$ cat src/rtl/addsub_arbiter.sv
// addsub_arbiter: two-requester round-robin arbiter around one registered 32-bit add/sub; define ADDSUB_ARB_SAT_EN to saturate res on signed overflow
module addsub_arbiter #(
  parameter bit PRIO_INIT = 1'b0
) (
  input  logic        clk,
  input  logic        rst,
  input  logic        req0,
  input  logic        req1,
  input  logic [31:0] a0,
  input  logic [31:0] b0,
  input  logic [31:0] a1,
  input  logic [31:0] b1,
  input  logic        sub0,
  input  logic        sub1,
  output logic        gnt0,
  output logic        gnt1,
  output logic        rsp_valid0,
  output logic        rsp_valid1,
  input  logic        rsp_ready0,
  input  logic        rsp_ready1,
  output logic [31:0] res,
  output logic        res_cout,
  output logic        res_v,
  output logic        busy
);
  typedef enum logic [1:0] {IDLE, EXEC, DONE} state_t;
  state_t state_q, state_d;
  logic ptr_q, ptr_d, own_q, own_d, sub_q, sub_d, cout_q, cout_d, v_q, v_d;
  logic [31:0] a_q, a_d, b_q, b_d, res_q, res_d;
  logic [31:0] bx, sum, res_n;
  logic c31, c32;
  assign bx = b_q ^ {32{sub_q}};
  assign {c32, sum} = {1'b0, a_q} + {1'b0, bx} + {32'd0, sub_q};
  // carry into the sign bit recovered from the sign-bit sum
  assign c31 = a_q[31] ^ bx[31] ^ sum[31];
`ifdef ADDSUB_ARB_SAT_EN
  assign res_n = (c31 ^ c32) ? (a_q[31] ? 32'h8000_0000 : 32'h7FFF_FFFF) : sum;
`else
  assign res_n = sum;
`endif
  assign gnt0 = !rst && state_q == IDLE && req0 && (!req1 || !ptr_q);
  assign gnt1 = !rst && state_q == IDLE && req1 && (!req0 || ptr_q);
  assign rsp_valid0 = state_q == DONE && !own_q;
  assign rsp_valid1 = state_q == DONE && own_q;
  assign busy = state_q != IDLE;
  assign res = res_q;
  assign res_cout = cout_q;
  assign res_v = v_q;
  always_comb begin
    state_d = state_q;
    ptr_d = ptr_q;
    own_d = own_q;
    a_d = a_q;
    b_d = b_q;
    sub_d = sub_q;
    res_d = res_q;
    cout_d = cout_q;
    v_d = v_q;
    case (state_q)
      IDLE: if (gnt0 || gnt1) begin
        state_d = EXEC;
        own_d = gnt1;
        a_d = gnt1 ? a1 : a0;
        b_d = gnt1 ? b1 : b0;
        sub_d = gnt1 ? sub1 : sub0;
      end
      EXEC: begin
        state_d = DONE;
        res_d = res_n;
        cout_d = c32;
        v_d = c31 ^ c32;
      end
      DONE: if (own_q ? rsp_ready1 : rsp_ready0) begin
        state_d = IDLE;
        ptr_d = ~own_q;
      end
      default: state_d = IDLE;
    endcase
  end
  always_ff @(posedge clk or posedge rst) begin
    if (rst) begin
      state_q <= IDLE;
      ptr_q <= PRIO_INIT;
      own_q <= 1'b0;
      a_q <= '0;
      b_q <= '0;
      sub_q <= 1'b0;
      res_q <= '0;
      cout_q <= 1'b0;
      v_q <= 1'b0;
    end else begin
      state_q <= state_d;
      ptr_q <= ptr_d;
      own_q <= own_d;
      a_q <= a_d;
      b_q <= b_d;
      sub_q <= sub_d;
      res_q <= res_d;
      cout_q <= cout_d;
      v_q <= v_d;
    end
  end
endmodule

$ cat config.mk
export PLATFORM = ihp-sg13g2
export DESIGN_NAME = addsub_arbiter
export DESIGN_NICKNAME = d
export VERILOG_FILES = /design/src/rtl/addsub_arbiter.sv
export SDC_FILE = /design/constraint.sdc
export NUM_CORES = 1
export LEC_CHECK = 0
export BUFFER_PORTS_ARGS = -buffer_cell sg13g2_buf_4
export CAP_MARGIN = 0
export CORE_ASPECT_RATIO = 0.75
export CORE_MARGIN = 18
export CORE_UTILIZATION = 52
export CTS_CLUSTER_SIZE = 7
export DETAILED_ROUTE_END_ITERATION = 6
export PLACE_DENSITY = 0.79
export SYNTH_ARGS = -nofsm -noshare
export SYNTH_HDL_FRONTEND = slang
export SYNTH_SLANG_ARGS = --single-unit
$ cat constraint.sdc
create_clock -name clk -period 2.2 [get_ports clk]
set_input_delay 0.11 -clock clk [delete_from_list [all_inputs] [get_ports clk]]
set_output_delay 0.11 -clock clk [all_outputs]
set_load 0.01 [all_outputs]
==> results of run 1 <==
[per-layer routing]
metal   vias up  global-route usage
Metal3      343               0.181
Metal5        -                   0
Metal4        4             0.00269
Metal1     4782                   -
Metal2     4270               0.291
[kinds of logic (layout without fill, tap and decap cells)]
group / Yosys count / count (layout) / share of synthesized area
AO/OA/AOI/OAI: 323 / 323 / 0.204
buffers and inverters: 152 / 540 / 0.0753
AND/OR/NAND/NOR: 467 / 467 / 0.264
multiplexers: 14 / 14 / 0.0168
flip-flops: 103 / 103 / 0.333
XOR/XNOR: 111 / 111 / 0.106
[critical path: cells and delay by family (launching register included)]
family | cells | cell delay (ps)
simple gates | 5 | 830
compound gates | 5 | 540
buf+inv | 4 | 380
flops | 1 | 210
xor+xnor | 1 | 110
[final cells by class]
class,count,area share
Clock buffer,17,0.0362
Clock inverter,9,0.00237
Inverter,33,0.00877
Multi-Input combinational cell,915,0.438
Sequential cell,103,0.244
Timing Repair Buffer,481,0.271
[sequential cells by signal (all words and copies together) (netlist names)]
register  flops
res_v         1
ptr_q         1
b_q          32
state_q       2
a_q          32
own_q         1
res          32
sub_q         1
res_cout      1
[per-stage QoR]
step | instance area (um^2) | std cells
2_1_floorplan | 15100 | 1170
5_1_grt | 20700 | 1558
3_3_place_gp | 18400 | 1445
6_report | 20700 | 1558
3_5_place_dp | 18400 | 1445
4_1_cts | 20300 | 1542
[power groups by stage]
stage	clock (mW)	combinational [mW]	sequential, mW
global placement	0	7.46	4.31
CTS	1.69	7.91	4.31
floorplan	0	5.71	4.02
detailed placement	0	7.68	4.33
global route	1.76	9.18	4.41
finish	1.68	8.39	4.33
[timing repair]
| item | in CTS | in global routing |
|---|---|---|
| endpoints found under the hold margin | 65 | 2 |
| resized for setup | 3 | 42 |
| setup endpoints to repair | 5 | 11 |
| hold buffers | 66 | 2 |
| pin swaps | 6 | 38 |
| setup buffers | 5 | 14 |
[synthesized netlist by cell type]
master	number	share of area
and3_1	5	0.0042
nand2b_1	31	0.019
a21o_1	18	0.015
and4_1	4	0.0038
o21ai_1	159	0.095
a22oi_1	16	0.011
nand3_1	30	0.018
nor3_1	24	0.014
nand4_1	16	0.012
buf_2	17	0.010
and2_1	67	0.040
nor4_1	8	0.0058
dfrbpq_1	103	0.33
nand2_1	162	0.078
or4_1	2	0.0019
buf_8	4	0.0062
or3_1	10	0.0084
buf_1	98	0.047
or2_1	12	0.0072
nor2_1	58	0.028
mux2_1	14	0.017
xnor2_1	80	0.077
inv_1	33	0.012
a221oi_1	13	0.012
nor2b_1	31	0.019
nand3b_1	7	0.0059
a21oi_1	117	0.070
xor2_1	31	0.030
[worst max-delay path by stage]
stage	startpoint	to	slack (ps)	cells after the start
finish	sub_q	res[31]	10	15
global route	sub_q	res[30]	-100	17
CTS	sub_q	res[28]	5	16
detailed placement	sub_q	res[30]	-80	16
global placement	sub_q	res[30]	30	16
floorplan	rst	a_q[0]	110	1
==> run summary, run 1 <==
first-pass GRT wire length - 58,700 um
final setup vio count - 0
TritonCTS clock tree - done
Final nets - 1,687
Fmax - 0.457 GHz
WHS - 22.0 ps
initial antenna violation count - 0
final setup margin - 10.2 ps
Final HPWL DP - 29,700 um
routed wl Metal3 - 16,500 um
Slew HR - 0.871
pins over their fanout limit - 1
post-synthesis sequential area ratio - 0.333
critical path capture point type - flip-flop
CTS buffer count - 17
final slew viol count - 0
Post-route DRC - 0
FF+latch count, synth - 103
Syn Area/Cell - 12.9 um^2
via density per instance - 6.03
r2r endpoint - res[31]
die area - 42,800 um^2
synthesized area - 15,100 um^2
combinational share of power - 0.583
standard-cell row count - 38
Leak - 640 nW
clock-pin slew on the worst setup and hold paths - 30 ps
Initial DRC Count - 691
gr usage total - 0.115
IO Port Bufs - 174
Netlist cell types - 28
DIE WIDTH - 233 um
post-synthesis cell count - 1,170
WL Metal4 - 2190 um
clock sinks - 103
Layout area overhead - 36.7%
pwr/cell area - 696 nW/um^2
endpoints failing hold - 0
switching power - 5.64 mW
Layout Utilization - 0.734
crit-path most repeated cell - a21oi_1
mean routed wirelength per cell - 25.3 um
worst-path fanout max - 7
crit path cell chain - buf_8 -> buf_16 -> buf_1 -> nand2_1 -> and4_2 -> nor4_1 -> a221oi_1 -> buf_2 -> a21oi_1 -> and4_1 -> a21o_1 -> a21oi_1 -> or3_1 -> xnor2_1 -> o21ai_1
CP max stage delay - 210 ps
wl on Metal2 - 20,600 um
fin crit share - 0.995
Final Critical Period - 2190 ps
clk buf depth - 2
area occupied by multi-input gates - 9060 um^2
Worst Hold Depth - 3
via count - 9,399
max cap viols - 0
layout cell share with drive strength beyond 1 - 0.160
largest net degree at the start of global routing - 17
WL final - 39,400 um
Initial Utilization - 0.537
cells on worst reg2reg path - 15
Hold Path End - a_q[27]
Core Box Area - 28,200 um^2
tap cell count - 0
most frequent cells in the layout - buf_1, buf_4, nand2_1
hold_sp - a0[27]
TritonRoute pass-1 iters - 5
Clk pwr share - 0.117
pre-CTS setup slack - -85.0 ps
Worst Setup Start Kind - flip-flop
unrepaired setup endpoints after global routing - true
Final ANT Viol Nets - 0
GPL Wtd Cong - 0.549
die height - 184 um
diode count - 0
internal power - 8.76 mW
Worst R2R Start - sub_q
sequential group share of total power - 0.301
# IOs - 175
Fill cells - 1,300
Sequential Area - 5050 um^2
syn_nets - 1,306
min-delay worst type - in -> reg
number of global-route vias before repair - 9,060
Slowest cell on crit path - dfrbpq_2
highest routed layer - Metal5
WP data required - 2370 ps
maximum vdd drop - 15.6 mV
clock root buffer - buf_8
commonest non-fill, non-tap cell in the layout - buf_1
outcome - finished with violations
crit path DAT - 2360 ps
Syn. warnings - 1
failing checks - max-fanout violations
Pwr Total - 14.4 mW
R2R setup slack - 10 ps
Worst Tran Pin Value - 323 ps
Switching Fraction - 0.392
Fin Clk Skew - 6.93 ps
setup_tns - 0 ps
worst skew pair latency - 300 ps
H-tree Lvls - 4
crit path kind - reg -> reg
GR Overflow Total - 0
No activity file was read; power rests on OpenSTA's default activity.
==> run 2: changes to the inputs <==
Settings changed: CORE_ASPECT_RATIO 0.75 to not set.
==> run summary, run 2 (synthesized netlist as in run 1, its figures left out) <==
Initial Utilization - 0.536 (-0.00117)
first-pass GRT wire length - 56,300 um (-4.1%)
standard-cell row count - 44 (+16%)
TritonCTS clock tree - done
setup_tns - 0 ps (unchanged)
IO Port Bufs - 174 (unchanged)
TritonRoute pass-1 iters - 4 (-1)
WL final - 36,400 um (-7.5%)
routed wl Metal3 - 15,200 um (-7.8%)
crit path DAT - 2280 ps (-80 ps)
clk buf depth - 2 (unchanged)
die area - 42,700 um^2 (-0.30%)
worst-path fanout max - 7 (unchanged)
GR Overflow Total - 0 (unchanged)
mean routed wirelength per cell - 24.4 um (-3.5%)
Clk pwr share - 0.121 (+0.004)
pre-CTS setup slack - -39.5 ps (+45.5 ps)
layout cell share with drive strength beyond 1 - 0.160 (+0.000260)
Worst Setup Start Kind - flip-flop
final slew viol count - 0 (unchanged)
failing checks - max-fanout violations
GPL Wtd Cong - 0.561 (+2.1%)
clock sinks - 103 (unchanged)
Layout Utilization - 0.714 (-0.0197)
r2r endpoint - res_v
wl on Metal2 - 19,000 um (-7.9%)
max cap viols - 0 (unchanged)
sequential group share of total power - 0.324 (+0.023)
maximum vdd drop - 16.6 mV (+6.1%)
Switching Fraction - 0.380 (-0.0121)
crit path from - sub_q
H-tree Lvls - 4 (unchanged)
Leak - 674 nW (+5.4%)
die height - 207 um (+12%)
Fmax - 0.475 GHz (+3.9%)
largest net degree at the start of global routing - 17 (unchanged)
combinational share of power - 0.555 (-0.028)
unrepaired setup endpoints after global routing - true
fin cells - 1,493 (-4.2%)
Layout area overhead - 33.3%
final setup vio count - 0 (unchanged)
Worst R2R Start - sub_q
Slew HR - 0.849 (-0.0227)
pwr/cell area - 683 nW/um^2 (-1.9%)
Post-Place Cells - 1,380 (-4.5%)
worst skew pair latency - 300 ps (about the same)
R2R setup slack - 90 ps (+80 ps)
Fin Clk Skew - 4.51 ps (-2.41 ps)
min-delay worst type - in -> reg
internal power - 8.55 mW (-2.4%)
clock-pin slew on the worst setup and hold paths - 30 ps (about the same)
diode count - 0 (unchanged)
gr usage total - 0.113 (-0.00248)
# IOs - 175 (unchanged)
fin crit share - 0.958 (-0.0376)
outcome - finished with violations
Post-route DRC - 0 (unchanged)
switching power - 5.23 mW (-7.3%)
WP data required - 2370 ps (about the same)
Final nets - 1,622 (-3.9%)
Final ANT Viol Nets - 0 (unchanged)
endpoints failing hold - 0 (unchanged)
CTS buffer count - 17 (unchanged)
cells on worst reg2reg path - 15 (unchanged)
final setup margin - 92.9 ps (+82.8 ps)
Worst Setup EP - res_v
pins over their fanout limit - 1 (unchanged)
crit path kind - reg -> reg
Worst Tran Pin Value - 380 ps (+56.9 ps)
via count - 9,074 (-3.5%)
initial antenna violation count - 0 (unchanged)
number of global-route vias before repair - 8,688 (-4.1%)
WL Metal4 - 2160 um (-1.2%)
DIE WIDTH - 207 um (-11%)
commonest non-fill, non-tap cell in the layout - buf_4
Final HPWL DP - 27,900 um (-6.2%)
Pwr Total - 13.8 mW (-4.3%)
Final Critical Period - 2110 ps (-82.8 ps)
clock root buffer - buf_8
Core Box Area - 28,300 um^2 (+0.22%)
Initial DRC Count - 581 (-16%)
critical path capture point type - flip-flop
tap cell count - 0 (unchanged)
most frequent cells in the layout - buf_4, nand2_1, o21ai_1
via density per instance - 6.08 (+0.75%)
run 2: metrics by stage:
stage	cell area, um^2	hold WS [ps]
detailed placement	18000	272
global route	20200	0.355
floorplan	15100	206
finish	20200	22.5
CTS	19900	0.0870
global placement	18000	272
run 2: layer usage:
layer,vias up,GRT usage,part of all wire
Metal3,342,0.170,0.42
Metal2,4090,0.292,0.52
Metal1,4640,-,-
Metal4,2,0.00396,0.059
Metal5,-,0,0.00038
run 2: worst min path at each step:
stage	start	endpoint	slack (ps)	cells after the start
after floorplan	a1[0]	a_q[0]	210	2
after global placement	b1[3]	b_q[3]	270	3
after detailed placement	b1[8]	b_q[8]	270	3
after CTS	a0[25]	a_q[25]	0.09	3
after global routing	b0[9]	b_q[9]	0.4	3
final	a0[2]	a_q[2]	20	3
run 2: worst max-delay path, stage by stage (launching register included):
cell and delay [ps]:
dfrbpq_2 210, buf_8 90, nor2b_1 110, o21ai_1 90
a21oi_1 100, nand4_1 200, a221oi_1 180, buf_2 130
a221oi_1 90, buf_2 120, a221oi_1 140, buf_2 130
and2_1 110, o21ai_1 80, xor2_1 120, o21ai_1 90
run 2: cell type report:
cell class	instances	area (um^2)
inverters	33	181
clock buffers	17	749
fillers	1314	8080
repair buffers	416	5140
multi-input cells	915	9000
flip-flops and latches	103	5050
clock inverters	9	49.0
run 2: power by group through the flow:
stage / registers (mW) / clock network, mW / logic [mW]
after floorplan: 4.02 / 0 / 5.71
after global placement: 4.45 / 0 / 7.01
after detailed placement: 4.47 / 0 / 7.17
after CTS: 4.46 / 1.70 / 7.38
after global routing: 4.56 / 1.77 / 8.43
final: 4.47 / 1.67 / 7.65
run 2: timing repair:
action	4_1_cts	5_1_grt
endpoints found under the hold margin	65	1
gates resized for setup	0	19
pin swaps	1	18
setup buffers	1	13
endpoints found under the setup margin	1	14
hold buffers	72	1
==> run 3: changes to the inputs <==
Settings changed: ABC_AREA set to 1, CORE_UTILIZATION 52 to 40, PLACE_DENSITY 0.79 to 0.65.
==> run summary, run 3 <==
syn_nets - 1,004 (-23%)
Initial DRC Count - 269 (-54%)
# IOs - 175 (unchanged)
Slowest cell on crit path - dfrbpq_2
fin cells - 1,232 (-17%)
post-synthesis cell count - 868 (-26%)
unrepaired setup endpoints after global routing - true
wl on Metal2 - 14,800 um (-22%)
pre-CTS setup slack - -236 ps (-197 ps)
Layout area overhead - 39.8%
min-delay worst type - in -> reg
Netlist cell types - 23 (-18%)
clock sinks - 103 (unchanged)
outcome - finished with violations
Fmax - 0.405 GHz (-15%)
clock-pin slew on the worst setup and hold paths - 30 ps (about the same)
DIE WIDTH - 207 um (+0.31%)
WL Metal4 - 433 um (-80%)
die area - 43,000 um^2 (+0.62%)
max cap viols - 0 (unchanged)
R2R setup slack - -270 ps (-360 ps)
top-count cell post-synth - nor2_1
diode count - 0 (unchanged)
list of most frequent post-synthesis cells - nor2_1, dfrbpq_1, inv_1
Metal4 Use GR - 0.00135 (-0.00262)
CTS buffer count - 17 (unchanged)
Fin Clk Skew - 3.74 ps (-0.774 ps)
FF+latch count, synth - 103 (unchanged)
Buf/Inv on CP - 1 (-3)
area occupied by multi-input gates - 5880 um^2 (-35%)
final setup vio count - 12 (+12)
die height - 207 um (+0.31%)
GPL Wtd Cong - 0.548 (-2.3%)
WP data required - 2380 ps (about the same)
Core Box Area - 29,100 um^2 (+2.9%)
crit path DAT - 2650 ps (+370 ps)
Hold Path End - b_q[4]
initial antenna violation count - 0 (unchanged)
Metal3 Usage GRT - 0.145 (-0.0245)
Initial Utilization - 0.404 (-0.132)
Sequential Area - 5050 um^2 (-0.11%)
first-pass GRT wire length - 43,700 um (-22%)
top cell type's share of synthesized area - 0.430 (+0.0967)
most frequent cells in the layout - buf_1, buf_4, nor2_1
fin crit share - 1.12 (+0.165)
top area cells in the synthesized netlist - dfrbpq_1, nor2_1, o21ai_1
critical path capture point type - flip-flop
Worst R2R Start - sub_q
CP max stage delay - 250 ps (+40 ps)
Final Critical Period - 2470 ps (+362 ps)
r2r endpoint - res_v
TritonCTS clock tree - done
Syn. warnings - 1 (unchanged)
worst skew pair latency - 300 ps (about the same)
Hold-fix buffers, CTS - 0 (-100%)
critical path depth - 29 (+14)
Final HPWL DP - 22,000 um (-21%)
H-tree Lvls - 4 (unchanged)
WL final - 27,400 um (-25%)
synthesized area - 11,700 um^2 (-22%)
post-synthesis sequential area ratio - 0.430 (+0.0967)
IO Port Bufs - 174 (unchanged)
top_reg_cell synth - dfrbpq_1
GRT Max-Usage Layer - Metal2
final slew viol count - 0 (unchanged)
post-synth top area cell - dfrbpq_1
routed wl Metal3 - 12,100 um (-20%)
cells on worst reg2reg path - 29 (+14)
largest delay contributor family on the critical path - simple AND/OR/NAND/NOR gates
Post-Place Cells - 1,160 (-16%)
failing checks - max-fanout violations, negative setup slack
GR Overflow Total - 0 (unchanged)
Fill cells - 1,684 (+28%)
Worst Tran Pin Value - 332 ps (-47.3 ps)
Worst Hold Depth - 3 (unchanged)
standard-cell row count - 45 (+2.3%)
pins over their fanout limit - 1 (unchanged)
clk buf depth - 2 (unchanged)
Final nets - 1,361 (-16%)
Syn Area/Cell - 13.5 um^2 (+4.5%)
crit path kind - reg -> reg
layout cell share with drive strength beyond 1 - 0.223 (+0.0631)
crit-path most repeated cell - nand2_2
commonest non-fill, non-tap cell in the layout - buf_1
hold_sp - b1[4]
Final ANT Viol Nets - 0 (unchanged)
largest net degree at the start of global routing - 17 (unchanged)
final setup margin - -270 ps (-362 ps)
Slew HR - 0.867 (+0.0189)
grt Metal2 use - 0.210 (-0.0813)
worst-path fanout max - 6 (-1)
number of global-route vias before repair - 7,000 (-19%)
endpoints failing hold - 0 (unchanged)
via density per instance - 5.24 (-14%)
tap cell count - 0 (unchanged)
clock root buffer - buf_8
Post-route DRC - 0 (unchanged)
mean routed wirelength per cell - 22.2 um (-8.8%)
TritonRoute pass-1 iters - 4 (unchanged)
via count - 6,459 (-29%)
Worst Setup Start Kind - flip-flop
gr usage total - 0.0876 (-0.0254)
## run 3: changes by cell type after synthesis, moves of 41 or more
cell      delta
inv_1       +56
and2_1      -65
o21ai_1     -74
xnor2_1     -63
nor2_1      +70
buf_1       -59
a21oi_1     -41
nand2b_1    +48
nand2_1     -93
nand3_1     +47
## run 3: worst reg2reg max path: cells and delay by family, from the launching register on
kind	cells	stage delay, ps
compound gates	2	200
xor+xnor	1	130
buf+inv	1	100
flops	1	250
simple gates	25	1680
## run 3: final cells by class
type / instances / share of cell area
Sequential cell: 103 / 0.308
Inverter: 90 / 0.0308
Timing Repair Buffer: 381 / 0.254
Clock inverter: 9 / 0.00299
Multi-Input combinational cell: 632 / 0.358
Clock buffer: 17 / 0.0457
## run 3: cells by family (layout without fill, tap and decap cells)
kind of cell	after synthesis	after routing	synth area share
buffers and inverters	133	497	0.0750
and+or+nand+nor	408	408	0.292
xor gates and xnor gates	57	57	0.0705
AOI/OAI and AO/OA	164	164	0.128
muxes	3	3	0.00464
DFF	103	103	0.430
## run 3: layer usage
layer | share of wire | up-vias
Metal5 | 0 | -
Metal4 | 0.016 | 0
Metal3 | 0.44 | 70
Metal2 | 0.54 | 2823
Metal1 | - | 3566
## run 3: repair_timing
item	in CTS	in global routing
pin swaps	7	13
setup endpoints to repair	11	21
setup buffers	75	12
gates resized for setup	12	21
## run 3: worst max-delay path by stage
stage | startpoint | end | slack (ps)
after CTS | sub_q | res[30] | -230
final | sub_q | res_v | -270
after detailed placement | sub_q | res[31] | -240
after global placement | sub_q | res_v | -140
after floorplan | sub_q | res_v | -20
after global routing | sub_q | res_v | -500
## run 3: per-stage QoR
step | instance area (um^2) | utilization | setup TNS, ps | hold slack, ps
3_5_place_dp | 15100 | 0.520 | -1660 | 287
4_1_cts | 16500 | 0.566 | -2070 | 0.927
5_1_grt | 16400 | 0.564 | -5250 | 6.31
2_1_floorplan | 11800 | - | -41.2 | 258
6_report | 16400 | 0.564 | -2120 | 21.3
3_3_place_gp | 15100 | 0.520 | -823 | 284
Power of run 3 is left out: the tool's default activity adds up to more than one toggle a clock period on the data nets, which glitch-free logic cannot reach.
